<file path="src/rtl/clk_div_multi_if.sv">
// Control and status bundle for clk_div_multi: per-channel enables, ratios, the sync strobe and the divided outputs.
interface clk_div_multi_if #(
    parameter int CH_NUM = 4,
    parameter int DIV_W  = 8
);
    logic [CH_NUM-1:0]       div_en;
    logic [CH_NUM*DIV_W-1:0] div_ratio;
    logic                    sync_in;
    logic [CH_NUM-1:0]       clk_out;
    logic [CH_NUM-1:0]       div_tick;
    logic [CH_NUM-1:0]       ratio_ack;

    modport master (
        output div_en, div_ratio, sync_in,
        input  clk_out, div_tick, ratio_ack
    );
    modport slave (
        input  div_en, div_ratio, sync_in,
        output clk_out, div_tick, ratio_ack
    );
endinterface

</file>
<file path="src/rtl/clk_div_multi.sv">
// Multi-channel programmable clock divider with shadowed ratios and a global phase-align strobe.
// Optional macro CLKDIV_ODD_DUTY50_EN adds a negedge stage per channel for 50% duty on odd ratios.
module clk_div_multi #(
    parameter int CH_NUM = 4,
    parameter int DIV_W  = 8
) (
    input  logic           clk_in,
    input  logic           rst_n,
    clk_div_multi_if.slave bus
);
    typedef enum logic {IDLE = 1'b0, RUN = 1'b1} state_t;

    localparam logic [DIV_W:0]   ONE       = (DIV_W+1)'(1);
    localparam logic [DIV_W-1:0] MIN_RATIO = DIV_W'(2);

    state_t            state     [CH_NUM];
    state_t            state_nxt [CH_NUM];
    logic [DIV_W-1:0]  cnt       [CH_NUM];
    logic [DIV_W-1:0]  cnt_nxt   [CH_NUM];
    logic [DIV_W-1:0]  shadow    [CH_NUM];
    logic [DIV_W-1:0]  shadow_nxt[CH_NUM];
    logic [DIV_W-1:0]  req       [CH_NUM];
    logic [DIV_W:0]    n_ext     [CH_NUM];
    logic [DIV_W:0]    h_ext     [CH_NUM];
    logic [DIV_W:0]    inc       [CH_NUM];
    logic [CH_NUM-1:0] restart;
    logic [CH_NUM-1:0] clk_q, clk_nxt;
    logic [CH_NUM-1:0] tick_q, tick_nxt;
    logic [CH_NUM-1:0] ack_q, ack_nxt;

    always_ff @(posedge clk_in or negedge rst_n) begin
        if (!rst_n) begin
            for (int k = 0; k < CH_NUM; k++) begin
                state[k]  <= IDLE;
                cnt[k]    <= '0;
                shadow[k] <= MIN_RATIO;
            end
            clk_q  <= '0;
            tick_q <= '0;
            ack_q  <= '0;
        end else begin
            for (int k = 0; k < CH_NUM; k++) begin
                state[k]  <= state_nxt[k];
                cnt[k]    <= cnt_nxt[k];
                shadow[k] <= shadow_nxt[k];
            end
            clk_q  <= clk_nxt;
            tick_q <= tick_nxt;
            ack_q  <= ack_nxt;
        end
    end

    // Sync and IDLE-start share the wrap action; sync overrides counting and suppresses the tick.
    always_comb begin
        restart  = '0;
        clk_nxt  = '0;
        tick_nxt = '0;
        ack_nxt  = '0;
        for (int k = 0; k < CH_NUM; k++) begin
            req[k] = bus.div_ratio[k*DIV_W +: DIV_W];
            if (req[k] < MIN_RATIO) req[k] = MIN_RATIO;
            n_ext[k]      = {1'b0, shadow[k]};
            h_ext[k]      = (n_ext[k] + ONE) >> 1;
            inc[k]        = {1'b0, cnt[k]} + ONE;
            state_nxt[k]  = state[k];
            cnt_nxt[k]    = cnt[k];
            shadow_nxt[k] = shadow[k];

            if (bus.div_en[k] && (bus.sync_in || state[k] == IDLE)) begin
                restart[k] = 1'b1;
            end else if (state[k] == RUN) begin
                if (inc[k] < n_ext[k]) begin
                    cnt_nxt[k]  = inc[k][DIV_W-1:0];
                    clk_nxt[k]  = (inc[k] < h_ext[k]);
                    tick_nxt[k] = (inc[k] == n_ext[k] - ONE);
                end else if (bus.div_en[k]) begin
                    restart[k] = 1'b1;
                end else begin
                    state_nxt[k] = IDLE;
                    cnt_nxt[k]   = '0;
                end
            end else begin
                cnt_nxt[k] = '0;
            end

            if (restart[k]) begin
                state_nxt[k]  = RUN;
                cnt_nxt[k]    = '0;
                clk_nxt[k]    = 1'b1;
                shadow_nxt[k] = req[k];
                ack_nxt[k]    = (req[k] != shadow[k]);
            end
        end
    end

`ifdef CLKDIV_ODD_DUTY50_EN
    logic [CH_NUM-1:0] neg_q;

    always_ff @(negedge clk_in or negedge rst_n) begin
        if (!rst_n) neg_q <= '0;
        else        neg_q <= clk_q;
    end

    // Odd ratios trim half a source cycle off the high phase by ANDing with the negedge copy.
    always_comb begin
        bus.clk_out   = clk_q;
        bus.div_tick  = tick_q;
        bus.ratio_ack = ack_q;
        for (int k = 0; k < CH_NUM; k++) begin
            if (shadow[k][0]) bus.clk_out[k] = clk_q[k] & neg_q[k];
        end
    end
`else
    always_comb begin
        bus.clk_out   = clk_q;
        bus.div_tick  = tick_q;
        bus.ratio_ack = ack_q;
    end
`endif

endmodule

</file>
<file path="src/flat_wrapper.sv">
// flat-port wrapper written by rule: the top's interface ports become plain ports
module clk_div_multi_flat 
#(
    parameter int CH_NUM = 4,
    parameter int DIV_W  = 8
)
  (clk_in, rst_n, bus_div_en, bus_div_ratio, bus_sync_in, bus_clk_out, bus_div_tick, bus_ratio_ack);
  clk_div_multi_if #(.CH_NUM(CH_NUM), .DIV_W(DIV_W)) bus_i ();
  input  logic clk_in;
  input  logic rst_n;
  input wire logic [$bits(bus_i.div_en)-1:0] bus_div_en;
  input wire logic [$bits(bus_i.div_ratio)-1:0] bus_div_ratio;
  input wire logic [$bits(bus_i.sync_in)-1:0] bus_sync_in;
  output wire logic [$bits(bus_i.clk_out)-1:0] bus_clk_out;
  output wire logic [$bits(bus_i.div_tick)-1:0] bus_div_tick;
  output wire logic [$bits(bus_i.ratio_ack)-1:0] bus_ratio_ack;
  assign bus_i.div_en = bus_div_en;
  assign bus_i.div_ratio = bus_div_ratio;
  assign bus_i.sync_in = bus_sync_in;
  assign bus_clk_out = bus_i.clk_out;
  assign bus_div_tick = bus_i.div_tick;
  assign bus_ratio_ack = bus_i.ratio_ack;
  clk_div_multi #(.CH_NUM(CH_NUM), .DIV_W(DIV_W)) u_core (.clk_in(clk_in), .rst_n(rst_n), .bus(bus_i));
endmodule
</file>
<file path="config.mk">
export PLATFORM = asap7
export DESIGN_NAME = clk_div_multi_flat
export DESIGN_NICKNAME = d
export VERILOG_FILES = /design/src/rtl/clk_div_multi_if.sv /design/src/rtl/clk_div_multi.sv /design/src/flat_wrapper.sv
export SDC_FILE = /design/constraint.sdc
export NUM_CORES = 1
export LEC_CHECK = 0
export ABC_AREA = 1
export BUFFER_PORTS_ARGS = -buffer_cell BUFx2_ASAP7_75t_R
export CORE_ASPECT_RATIO = 1.25
export CORE_UTILIZATION = 53
export CORNER = TC
export DETAILED_ROUTE_END_ITERATION = 12
export PLACE_DENSITY = 0.69
export REMOVE_ABC_BUFFERS = 1
export SYNTH_ARGS = -nofsm -noshare
export SYNTH_HDL_FRONTEND = slang
export SYNTH_SLANG_ARGS = --single-unit
</file>
<file path="constraint.sdc">
# times in ps, capacitances in fF
create_clock -name clk_in -period 1337 [get_ports clk_in]
set_input_delay 66.85 -clock clk_in [delete_from_list [all_inputs] [get_ports clk_in]]
set_output_delay 66.85 -clock clk_in [all_outputs]
set_load 3 [all_outputs]
</file>
==> summary.md, run 1 <==
| Metric | Value |
|---|---|
| Rel. slew slack | `~44%` |
| CP startpoint kind | `flip-flop` |
| Post-Synthesis Cells | `913` |
| Final period utilization | `between 40% and 50%` |
| Gp weighted congestion | `0.589` |
| Gr usage total | `8.84%` |
| Top Ports | `51` |
| CP Class | `flip-flop to flip-flop` |
| R2r worst-path depth | `12` |
| Cell Chain, Critical Path | `NOR2x1 > NAND2x1 > NOR3x1 > FAx1 > INVx1 > NAND3x1 > NOR2x1 > NAND2x1 > OAI21x1 > AOI21x1 > INVx2 > NOR2x1` |
| VDD IR max | `1.15 mV` |
| RSZ-0062 raised after global routing | `false` |
| Crit path time final | `~570 ps` |
| Iteration-0 DRC count of the detailed router | `130` |
| CTS Root Cell | `BUFx4` |
| Worst reg2reg setup slack | `~770 ps` |
| Initial core utilization | `54.0%` |
| # H-tree levels | `3` |
| CP required | `1384 ps` |
| Leak | `86.0 nW` |
| Largest cells by area after synthesis | `DFFASRHQNx1 (27%), XOR2x2 (13%), NAND2x1 (11%)` |
| Area share of the largest cell type after synthesis | `26.5%` |
| Setup total negative slack | `0 ps` |
| Diode count | `0` |
| Share of layout cells above drive strength 1 | `23.1%` |
| Die area | `about 280 um^2` |
| Global-route wire length before repair | `3260 um` |
| Largest net degree at the start of global routing | `55` |
| Grt ovf | `0` |
| # resized after CTS | `0` |
| Vias in the first global route | `7152` |
| Post-route ant nets | `0` |
| Setup Buffers After CTS | `0` |
| Worst Setup End Kind | `flip-flop` |
| Worst Hold Class | `primary input to asynchronous set/reset pin` |
| Synth unique cells | `38` |
| Area Overhead vs Synth | `9.09%` |
| Worst slew pin tran | `179 ps` |
| Avg WL per Cell | `1.67 um` |
| Status | `completed` |
| Vias | `approximately 7400` |
| PD cells | `3950 nW/um^2` |
| Via density | `~6.4` |
| Flop and latch count out of synthesis | `80` |
| Synth Cell Area | `114 um^2` |
| Drt drc | `0` |
| Synth area leader | `DFFASRHQNx1` |
| Asr flop ratio synth | `100%` |
| Die Width | `15.1 um` |
| Arrival @ worst endpoint | `between 600 and 700 ps` |
| CTS tree | `built` |
| Worst-Skew Late Latency | `67 ps` |
| Die Span Y | `18.4 um` |
| Clock Pin Slew Worst Setup and Hold Paths | `around 28 ps` |
| 1st-pass router iterations | `3` |
| Final hold vios | `0` |
| Crit path depth | `12` |
| Total clock buffers created by CTS | `9` |
| Slowest stage cell, crit path | `DFFASRHQNx1` |
| CP most frequent cell | `NOR2x1` |
| Hold_buf cts | `0` |
| TritonCTS Sinks | `80` |
| Max-Cap Viols | `0` |
| Max FO, Critical Path | `11` |
| Synthesis warning total | `1` |
| Setup violations, final | `0` |
| Non-Filler Instances | `1156` |
| Worst path bufs/invs | `2` |
| Pins Over Slew Limit | `0` |
| Syn_area_per_cell | `approximately 0.13 um^2` |
| Final WL | `1930 um` |
| DP Cell Count | `1140` |
| # port buffers | `50` |
| Delay of the slowest cell on the worst path | `80 ps` |
| Dominant synthesized flop cell | `DFFASRHQNx1` |
| Maximum clock rate | `1760 MHz` |
| # rows | `60` |
| Longest Clk Path Bufs | `2` |
| Nets@finish | `1076` |
| Hpwl dp | `1560 um` |
| CP delay by family, top | `simple AND/OR/NAND/NOR gates` |
| Clock skew | `5.04 ps` |
| Sequential fraction of the synthesis area | `26.5%` |
| Core area | `212 um^2` |
## cells by family (layout without fill, tap and decap cells)
family,after synthesis,after routing,share of synthesized area (%)
XOR/XNOR,103,103,14.4
AO/OA/AOI/OAI,179,179,17.9
adder cells (fa/ha/maj),7,7,1.19
buffers and inverters,152,196,6.81
AND/OR/NAND/NOR,391,391,33.1
flip-flops,80,80,26.5
other,1,80,0.0382
## registers in the layout, summed over array words and instances (netlist names)
register	cells
u_core.state	4
u_core.bus.clk_out	4
u_core.n_ext	32
u_core.cnt	32
u_core.bus.ratio_ack	4
u_core.bus.div_tick	4
## where the power goes
part	internal (mW)	leakage, nW	switching, mW	total, mW
logic	0.149	70.6	0.174	0.323
registers	0.0868	13.3	0.0363	0.123
clock network	0.0198	2.18	0.0279	0.0477
total	0.256	86.0	0.238	0.493
## per-layer routing
layer	share of wire (%)	vias up	wire length (um)	GRT usage, %
M7	0	-	0	0
M6	0	0	0	0
M5	2.6	0	51	2.20
M4	4.7	44	91	1.69
M3	55	204	1060	19.8
M2	38	4108	726	19.0
M1	-	3038	-	-
## synthesized netlist by cell type (all sizes together) (8+ instances only)
master       n
AOI21       55
XOR2        91
DFFASRHQN   80
AOI22        8
AND3        24
NOR3        17
INV        129
OA21        13
XNOR2       12
BUF         23
NAND2      145
AND2        28
NOR2       124
AO21        28
OAI21       63
NAND3       19
OR3         16
## path summary, 6_finish.rpt
kind                               endpoint         startpoint
setup / recovery             u_core.cnt[31]     u_core.cnt[24]
max in group asynchronous   u_core.n_ext[1]              rst_n
hold reg to reg             u_core.state[0]    u_core.state[0]
setup reg to reg             u_core.cnt[31]     u_core.cnt[24]
min in group clk_in         u_core.n_ext[6]  bus_div_ratio[30]
hold / removal             u_core.n_ext[11]              rst_n
## metrics by stage
stage | hold WS (ps) | setup slack [ps] | total power, mW | cell area, um^2 | utilization, %
detailed placement | 71.2 | 766 | 0.449 | 123 | 58.1
CTS | 12.4 | 772 | 0.497 | 125 | 58.9
finish | 12.4 | 770 | 0.493 | 125 | 58.9
global placement | 71.2 | 781 | 0.448 | 123 | 58.1
floorplan | 40.2 | 823 | 0.415 | 116 | -
global route | 11.0 | 746 | 0.515 | 125 | 58.9
## final cells by class
cell class                 count  area [um^2]
tie                           80         3.50
fill                        1243         86.9
timing repair buffer          51         3.73
multi-input combinational    680         76.2
tap                          120         3.50
clock buffer                  11         1.30
clock inverter                 5        0.467
sequential                    80         30.3
inverter                     129         5.73
## cells in the final DEF, fill, tap and decap left out, types with 2 or more instances in the layout
| master | synthesis | layout |
|---|---|---|
| FAx1 | 6 | 6 |
| NAND3x1 | 17 | 17 |
| AOI22x1 | 8 | 8 |
| AND4x2 | 2 | 2 |
| NAND2x1 | 141 | 141 |
| INVx2 | 6 | 6 |
| NAND2x2 | 4 | 4 |
| BUFx2 | 14 | 50 |
| OA21x2 | 13 | 13 |
| AO221x1 | 2 | 2 |
| NOR3x1 | 17 | 17 |
| INVx4 | 0 | 2 |
| AOI21x1 | 55 | 55 |
| AND2x2 | 28 | 28 |
| AOI211x1 | 3 | 3 |
| OA22x2 | 2 | 2 |
| XOR2x2 | 91 | 91 |
| INVx1 | 123 | 123 |
| AND4x1 | 4 | 4 |
| AND5x1 | 5 | 5 |
| NAND3x2 | 2 | 2 |
| TIEHIx1 | 1 | 80 |
| NOR2x2 | 4 | 4 |
| OAI22x1 | 4 | 4 |
| BUFx4 | 1 | 9 |
| XNOR2x2 | 12 | 12 |
| OR2x2 | 6 | 6 |
| NOR2x1 | 120 | 120 |
| OAI21x1 | 63 | 63 |
| AND3x1 | 24 | 24 |
| AO21x1 | 28 | 28 |
| OR3x1 | 16 | 16 |
| DFFASRHQNx1 | 80 | 80 |
Note: power is estimated with default switching activity, not from simulation.
==> run 2: changes to the inputs <==
--- a/config.mk
+++ b/config.mk
@@ -11,7 +11,7 @@
 export CORE_UTILIZATION = 53
 export CORNER = TC
 export DETAILED_ROUTE_END_ITERATION = 12
-export PLACE_DENSITY = 0.69
+export PLACE_DENSITY = 0.72
 export REMOVE_ABC_BUFFERS = 1
 export SYNTH_ARGS = -nofsm -noshare
 export SYNTH_HDL_FRONTEND = slang
==> constraint.sdc (replaced) <==
# times in ps, capacitances in fF
create_clock -name clk_in -period 490 [get_ports clk_in]
set_input_delay 24.5 -clock clk_in [delete_from_list [all_inputs] [get_ports clk_in]]
set_output_delay 24.5 -clock clk_in [all_outputs]
set_load 3 [all_outputs]
==> summary.md, run 2 (same netlist as run 1, synthesis figures left out) <==
| Metric | Value |
|---|---|
| Top Ports | `51 (unchanged)` |
| Nets@finish | `1153 (was 1076)` |
| Iteration-0 DRC count of the detailed router | `127 (was 130)` |
| CTS Root Cell | `BUFx4 (unchanged)` |
| Max FO, Critical Path | `8 (was 11)` |
| Pins Over Slew Limit | `0 (unchanged)` |
| # rows | `60 (unchanged)` |
| Maximum clock rate | `2150 MHz (was 1760 MHz)` |
| Total clock buffers created by CTS | `9 (unchanged)` |
| Longest Clk Path Bufs | `2 (unchanged)` |
| R2r worst-path depth | `13 (was 12)` |
| Rel. slew slack | `37.1% (was 44.0%)` |
| PD cells | `10500 nW/um^2 (was 3950 nW/um^2)` |
| # H-tree levels | `3 (unchanged)` |
| Most frequent cells in the layout | `NAND2x1 (141), INVx1 (123), NOR2x1 (120), BUFx2 (118), XOR2x2 (91) (was NAND2x1 (141), INVx1 (123), NOR2x1 (120), XOR2x2 (91))` |
| # resized after CTS | `0 (unchanged)` |
| Final period utilization | `95.0% (was 42.4%)` |
| Worst Setup End Kind | `flip-flop (unchanged)` |
| CP startpoint kind | `flip-flop (unchanged)` |
| Grt ovf | `0 (unchanged)` |
| Post-route ant nets | `0 (unchanged)` |
| Final hold vios | `0 (unchanged)` |
| DP Worst Slack | `31.2 ps (was 766 ps)` |
| Area Overhead vs Synth | `14.1% (was 9.09%)` |
| Initial core utilization | `54.0% (unchanged)` |
| Worst reg2reg setup slack | `24 ps (was 770 ps)` |
| Post-route setup slack | `24.4 ps (was 770 ps)` |
| Status | `completed (unchanged)` |
| Hold depth | `6` |
| Worst slew pin tran | `201 ps (was 179 ps)` |
| Leak | `91.9 nW (was 86.0 nW)` |
| Vias | `7769 (was 7394)` |
| 1st-pass router iterations | `4 (was 3)` |
| Gp weighted congestion | `0.580 (was 0.589)` |
| Vias in the first global route | `7605 (was 7152)` |
| Hpwl dp | `1580 um (was 1560 um)` |
| Global-route wire length before repair | `3380 um (was 3260 um)` |
| Share of layout cells above drive strength 1 | `28.4% (was 23.1%)` |
| DP Cell Count | `1148 (was 1140)` |
| Worst Hold Class | `primary input to flip-flop (was primary input to asynchronous set/reset pin)` |
| Clock Pin Slew Worst Setup and Hold Paths | `28 ps (about the same)` |
| CP Class | `flip-flop to flip-flop (unchanged)` |
| Via density | `6.30 (was 6.40)` |
| Drt drc | `0 (unchanged)` |
| Arrival @ worst endpoint | `519 ps (was 614 ps)` |
| VDD IR max | `3.16 mV (was 1.15 mV)` |
| Avg WL per Cell | `1.63 um (was 1.67 um)` |
| Diode count | `0 (unchanged)` |
| Max-Cap Viols | `0 (unchanged)` |
| Die Width | `15.1 um (unchanged)` |
| Core area | `212 um^2 (unchanged)` |
| Crit path time final | `466 ps (was 567 ps)` |
| Die area | `279 um^2 (unchanged)` |
| CP required | `544 ps (was 1384 ps)` |
| Die Span Y | `18.4 um (unchanged)` |
| CTS tree | `built (unchanged)` |
| Non-Filler Instances | `1233 (was 1156)` |
| TritonCTS Sinks | `80 (unchanged)` |
| Setup violations, final | `0 (unchanged)` |
| Largest net degree at the start of global routing | `40 (was 55)` |
| RSZ-0062 raised after global routing | `false (unchanged)` |
| Clock skew | `5.72 ps (was 5.04 ps)` |
| Final WL | `2010 um (was 1930 um)` |
| Commonest non-fill, non-tap cell in the layout | `NAND2x1 (unchanged)` |
| Gr usage total | `9.10% (was 8.84%)` |
| Final total power | `1.37 mW (was 0.493 mW)` |
| Worst-Skew Late Latency | `67 ps (about the same)` |
| # port buffers | `50 (unchanged)` |
[run 2: worst max-delay path, cell delays in order (launching register included)]
cell and delay [ps]:
DFFASRHQNx1 78, NOR2x1 34, AND2x2 37, NAND2x1 25, NOR2x1 33, FAx1 67, INVx1 31, AOI21x1 39
INVx1 19, OAI21x1 18, BUFx6f 24, AOI21x1 12, NOR2x1 14, BUFx2 19
[run 2: repair_timing]
action / 4_1_cts / 5_1_grt
hold endpoints to repair: 66 / 2
setup endpoints to repair: 0 / 7
setup buffers: 0 / 1
hold buffers: 66 / 2
[run 2: per-layer routing]
layer	global-route usage (%)	part of all wire, %	up-vias	wire length [um]
M2	18.8	36	4271	726
M3	21.0	56	255	1120
M5	2.50	3.0	0	61
M1	-	-	3195	-
M6	0	0	0	0
M4	1.48	5.2	48	104
M7	0	0	-	0
[run 2: worst paths after layout]
kind	startpoint	to
max	u_core.cnt[8]	u_core.n_ext[10]
min	bus_div_ratio[8]	u_core.n_ext[18]
min reg2reg	u_core.state[0]	u_core.state[0]
max reg2reg	u_core.cnt[8]	u_core.n_ext[10]
min in group asynchronous	rst_n	u_core.n_ext[11]
max in group asynchronous	rst_n	u_core.bus.clk_out[3]
[run 2: power by group]
group / total [mW] / internal (mW) / switching (mW)
registers: 0.329 / 0.237 / 0.0926
logic: 0.913 / 0.424 / 0.489
clock network: 0.124 / 0.0462 / 0.0776
[run 2: layout make-up]
type                    instances  area (um^2)
flip-flops and latches         80         30.3
repair buffers                128         9.59
clock inverters                 6        0.525
clock buffers                  10         1.09
fillers                      1230         81.2
inverters                     129         5.73
well taps                     120         3.50
multi-input cells             680         76.2
tie cells                      80         3.50
[run 2: per-stage QoR]
stage / hold WS [ps] / cell area (um^2) / util, % / TNS, ps
after floorplan: -2.17 / 116 / - / -192
after global placement: 47.7 / 124 / 58.5 / 0
after detailed placement: 48.0 / 124 / 58.5 / 0
after CTS: 0.194 / 130 / 61.5 / 0
after global routing: 1.65 / 130 / 61.6 / 0
final: 2.18 / 130 / 61.6 / 0
==> run 3: changes to the inputs <==
--- a/config.mk
+++ b/config.mk
@@ -11,7 +11,7 @@
 export CORE_UTILIZATION = 53
 export CORNER = TC
 export DETAILED_ROUTE_END_ITERATION = 12
-export PLACE_DENSITY = 0.72
+export PLACE_DENSITY = 0.69
 export REMOVE_ABC_BUFFERS = 1
 export SYNTH_ARGS = -nofsm -noshare
 export SYNTH_HDL_FRONTEND = slang
==> constraint.sdc (replaced) <==
# times in ps, capacitances in fF
create_clock -name clk_in -period 520 [get_ports clk_in]
set_input_delay 26 -clock clk_in [delete_from_list [all_inputs] [get_ports clk_in]]
set_output_delay 26 -clock clk_in [all_outputs]
set_load 3 [all_outputs]
==> summary.md, run 3 (same netlist as run 1, synthesis figures left out) <==
| Metric | Value |
|---|---|
| Status | `completed (unchanged)` |
| RSZ-0062 raised after global routing | `false (unchanged)` |
| Crit path depth | `12 (was 13)` |
| Worst Setup End Kind | `flip-flop (unchanged)` |
| Worst slew pin tran | `196 ps (was 201 ps)` |
| CP Class | `flip-flop to flip-flop (unchanged)` |
| Clock Pin Slew Worst Setup and Hold Paths | `27 ps (was 28 ps)` |
| PD cells | `9940 nW/um^2 (was 10500 nW/um^2)` |
| CP delay by family, top | `simple AND/OR/NAND/NOR gates (unchanged)` |
| Setup violations, final | `0 (unchanged)` |
| Critical Path Source | `u_core.cnt[8] (unchanged)` |
| Diode count | `0 (unchanged)` |
| Area Overhead vs Synth | `13.6% (was 14.1%)` |
| Final hold vios | `0 (unchanged)` |
| Hold depth | `4 (was 6)` |
| Final Util | `61.3% (was 61.6%)` |
| Clock skew | `5.42 ps (was 5.72 ps)` |
| Global-route wire length before repair | `3370 um (was 3380 um)` |
| Vias | `7725 (was 7769)` |
| Maximum clock rate | `2110 MHz (was 2150 MHz)` |
| Pins Over Slew Limit | `0 (unchanged)` |
| Setup total negative slack | `0 ps (unchanged)` |
| # port buffers | `50 (unchanged)` |
| Post-route ant nets | `0 (unchanged)` |
| Delay of the slowest cell on the worst path | `78 ps (about the same)` |
| Commonest non-fill, non-tap cell in the layout | `NAND2x1 (unchanged)` |
| Reg2reg start | `u_core.cnt[8] (unchanged)` |
| Gp weighted congestion | `0.579 (was 0.580)` |
| Crit path time final | `474 ps (was 466 ps)` |
| Leak | `91.2 nW (was 91.9 nW)` |
| Arrival @ worst endpoint | `527 ps (was 519 ps)` |
| VDD IR max | `3.00 mV (was 3.16 mV)` |
| Max-Cap Viols | `0 (unchanged)` |
| CTS Root Cell | `BUFx4 (unchanged)` |
| Max FO, Critical Path | `8 (unchanged)` |
| CP startpoint kind | `flip-flop (unchanged)` |
| Iteration-0 DRC count of the detailed router | `110 (was 127)` |
| CP most frequent cell | `NOR2x1 (unchanged)` |
| 1st-pass router iterations | `4 (unchanged)` |
| Most frequent cells in the layout | `NAND2x1 (141), INVx1 (123), NOR2x1 (120), BUFx2 (111), XOR2x2 (91) (was NAND2x1 (141), INVx1 (123), NOR2x1 (120), BUFx2 (118), XOR2x2 (91))` |
| Gr usage total | `9.10% (about the same)` |
| Worst-Skew Late Latency | `67 ps (about the same)` |
| Die Span Y | `18.4 um (unchanged)` |
| Drt drc | `0 (unchanged)` |
| TritonCTS Sinks | `80 (unchanged)` |
| CP required | `573 ps (was 544 ps)` |
| Final period utilization | `91.1% (was 95.0%)` |
| # H-tree levels | `3 (unchanged)` |
| Final WL | `2000 um (was 2010 um)` |
| # resized after CTS | `0 (unchanged)` |
| Hold Slack | `3.18 ps (was 2.18 ps)` |
| R2r worst-path depth | `12 (was 13)` |
| Grt ovf | `0 (unchanged)` |
| Largest net degree at the start of global routing | `42 (was 40)` |
| Vias in the first global route | `7484 (was 7605)` |
| Longest Clk Path Bufs | `2 (unchanged)` |
| Core area | `212 um^2 (unchanged)` |
| Top Ports | `51 (unchanged)` |
| Cell Chain, Critical Path | `NOR2x1 > AND2x2 > NAND2x1 > NOR2x1 > FAx1 > INVx1 > AOI21x1 > INVx1 > OAI21x1 > AOI21x1 > NOR2x1 > BUFx2 (was NOR2x1 > AND2x2 > NAND2x1 > NOR2x1 > FAx1 > INVx1 > AOI21x1 > INVx1 > OAI21x1 > BUFx6f > AOI21x1 > NOR2x1 > BUFx2)` |
| Via density | `6.32 (was 6.30)` |
| Share of layout cells above drive strength 1 | `27.7% (was 28.4%)` |
| CTS tree | `built (unchanged)` |
| Rel. slew slack | `38.7% (was 37.1%)` |
| Nets@finish | `1143 (was 1153)` |
| Worst path bufs/invs | `3 (was 4)` |
| Hold Crit Start | `bus_div_en[1] (was bus_div_ratio[8])` |
| Die area | `279 um^2 (unchanged)` |
| Worst Hold Class | `primary input to flip-flop (unchanged)` |
| Hpwl dp | `1570 um (was 1580 um)` |
| # rows | `60 (unchanged)` |
| Initial core utilization | `54.0% (unchanged)` |
| Die Width | `15.1 um (unchanged)` |
| Setup Buffers After CTS | `0 (unchanged)` |
| Slowest stage cell, crit path | `DFFASRHQNx1 (unchanged)` |
| Total clock buffers created by CTS | `9 (unchanged)` |
| Avg WL per Cell | `1.64 um (was 1.63 um)` |
==> run 3: cell count changes in the layout (fill, tap and decap cells not counted) <==
cell / change
BUFx8: -1
BUFx10: +3
INVx5: +1
BUFx2: -7
INVx4: -2
BUFx3: -2
BUFx6f: -2
==> run 3: repair_timing <==
action,CTS,global route
hold buffers,61,0
setup endpoints to repair,0,0
hold endpoints to repair,65,0
==> run 3: worst paths after layout <==
path                                          to  slack, ps
worst max-delay path            u_core.n_ext[13]         46
worst min-delay path             u_core.state[2]          3
worst max register to register  u_core.n_ext[13]         46
worst min register to register   u_core.state[0]         69
max in group asynchronous        u_core.n_ext[1]        376
min in group asynchronous       u_core.n_ext[11]          9
==> run 3: metal layers <==
layer / up-vias / GRT usage, % / wire length (um)
M7: - / 0 / 0
M6: 0 / 0 / 0
M5: 0 / 2.57 / 57
M4: 49 / 1.39 / 103
M3: 233 / 20.7 / 1110
M2: 4271 / 19.2 / 728
M1: 3172 / - / -
==> run 3: metrics by stage <==
stage	std cells	setup slack [ps]	total power, mW	instance area [um^2]
global route	1223	22.2	1.35	130
floorplan	969	6.00	1.07	116
finish	1223	46.5	1.29	130
CTS	1223	44.8	1.30	130
detailed placement	1146	51.7	1.17	124
global placement	1146	60.4	1.16	124
==> run 3: final cells by class <==
class                      instances  area, um^2
fill                            1188        81.8
multi-input combinational        680        76.2
sequential                        80        30.3
timing repair buffer             118        8.82
inverter                         129        5.73
tap                              120        3.50
tie                               80        3.50
clock buffer                      11        1.33
clock inverter                     5       0.452
==> run 3: where the power goes <==
group          internal (mW)  switching (mW)
Combinational          0.397           0.457
Sequential             0.223          0.0887
Clock                 0.0525          0.0723
Total                  0.672           0.618
==> run 3: tightest hold or removal path, delay by kind of cell <==
kind | cells | cell delay, ps
buffers and inverters | 3 | 49
and+or+nand+nor | 1 | 10
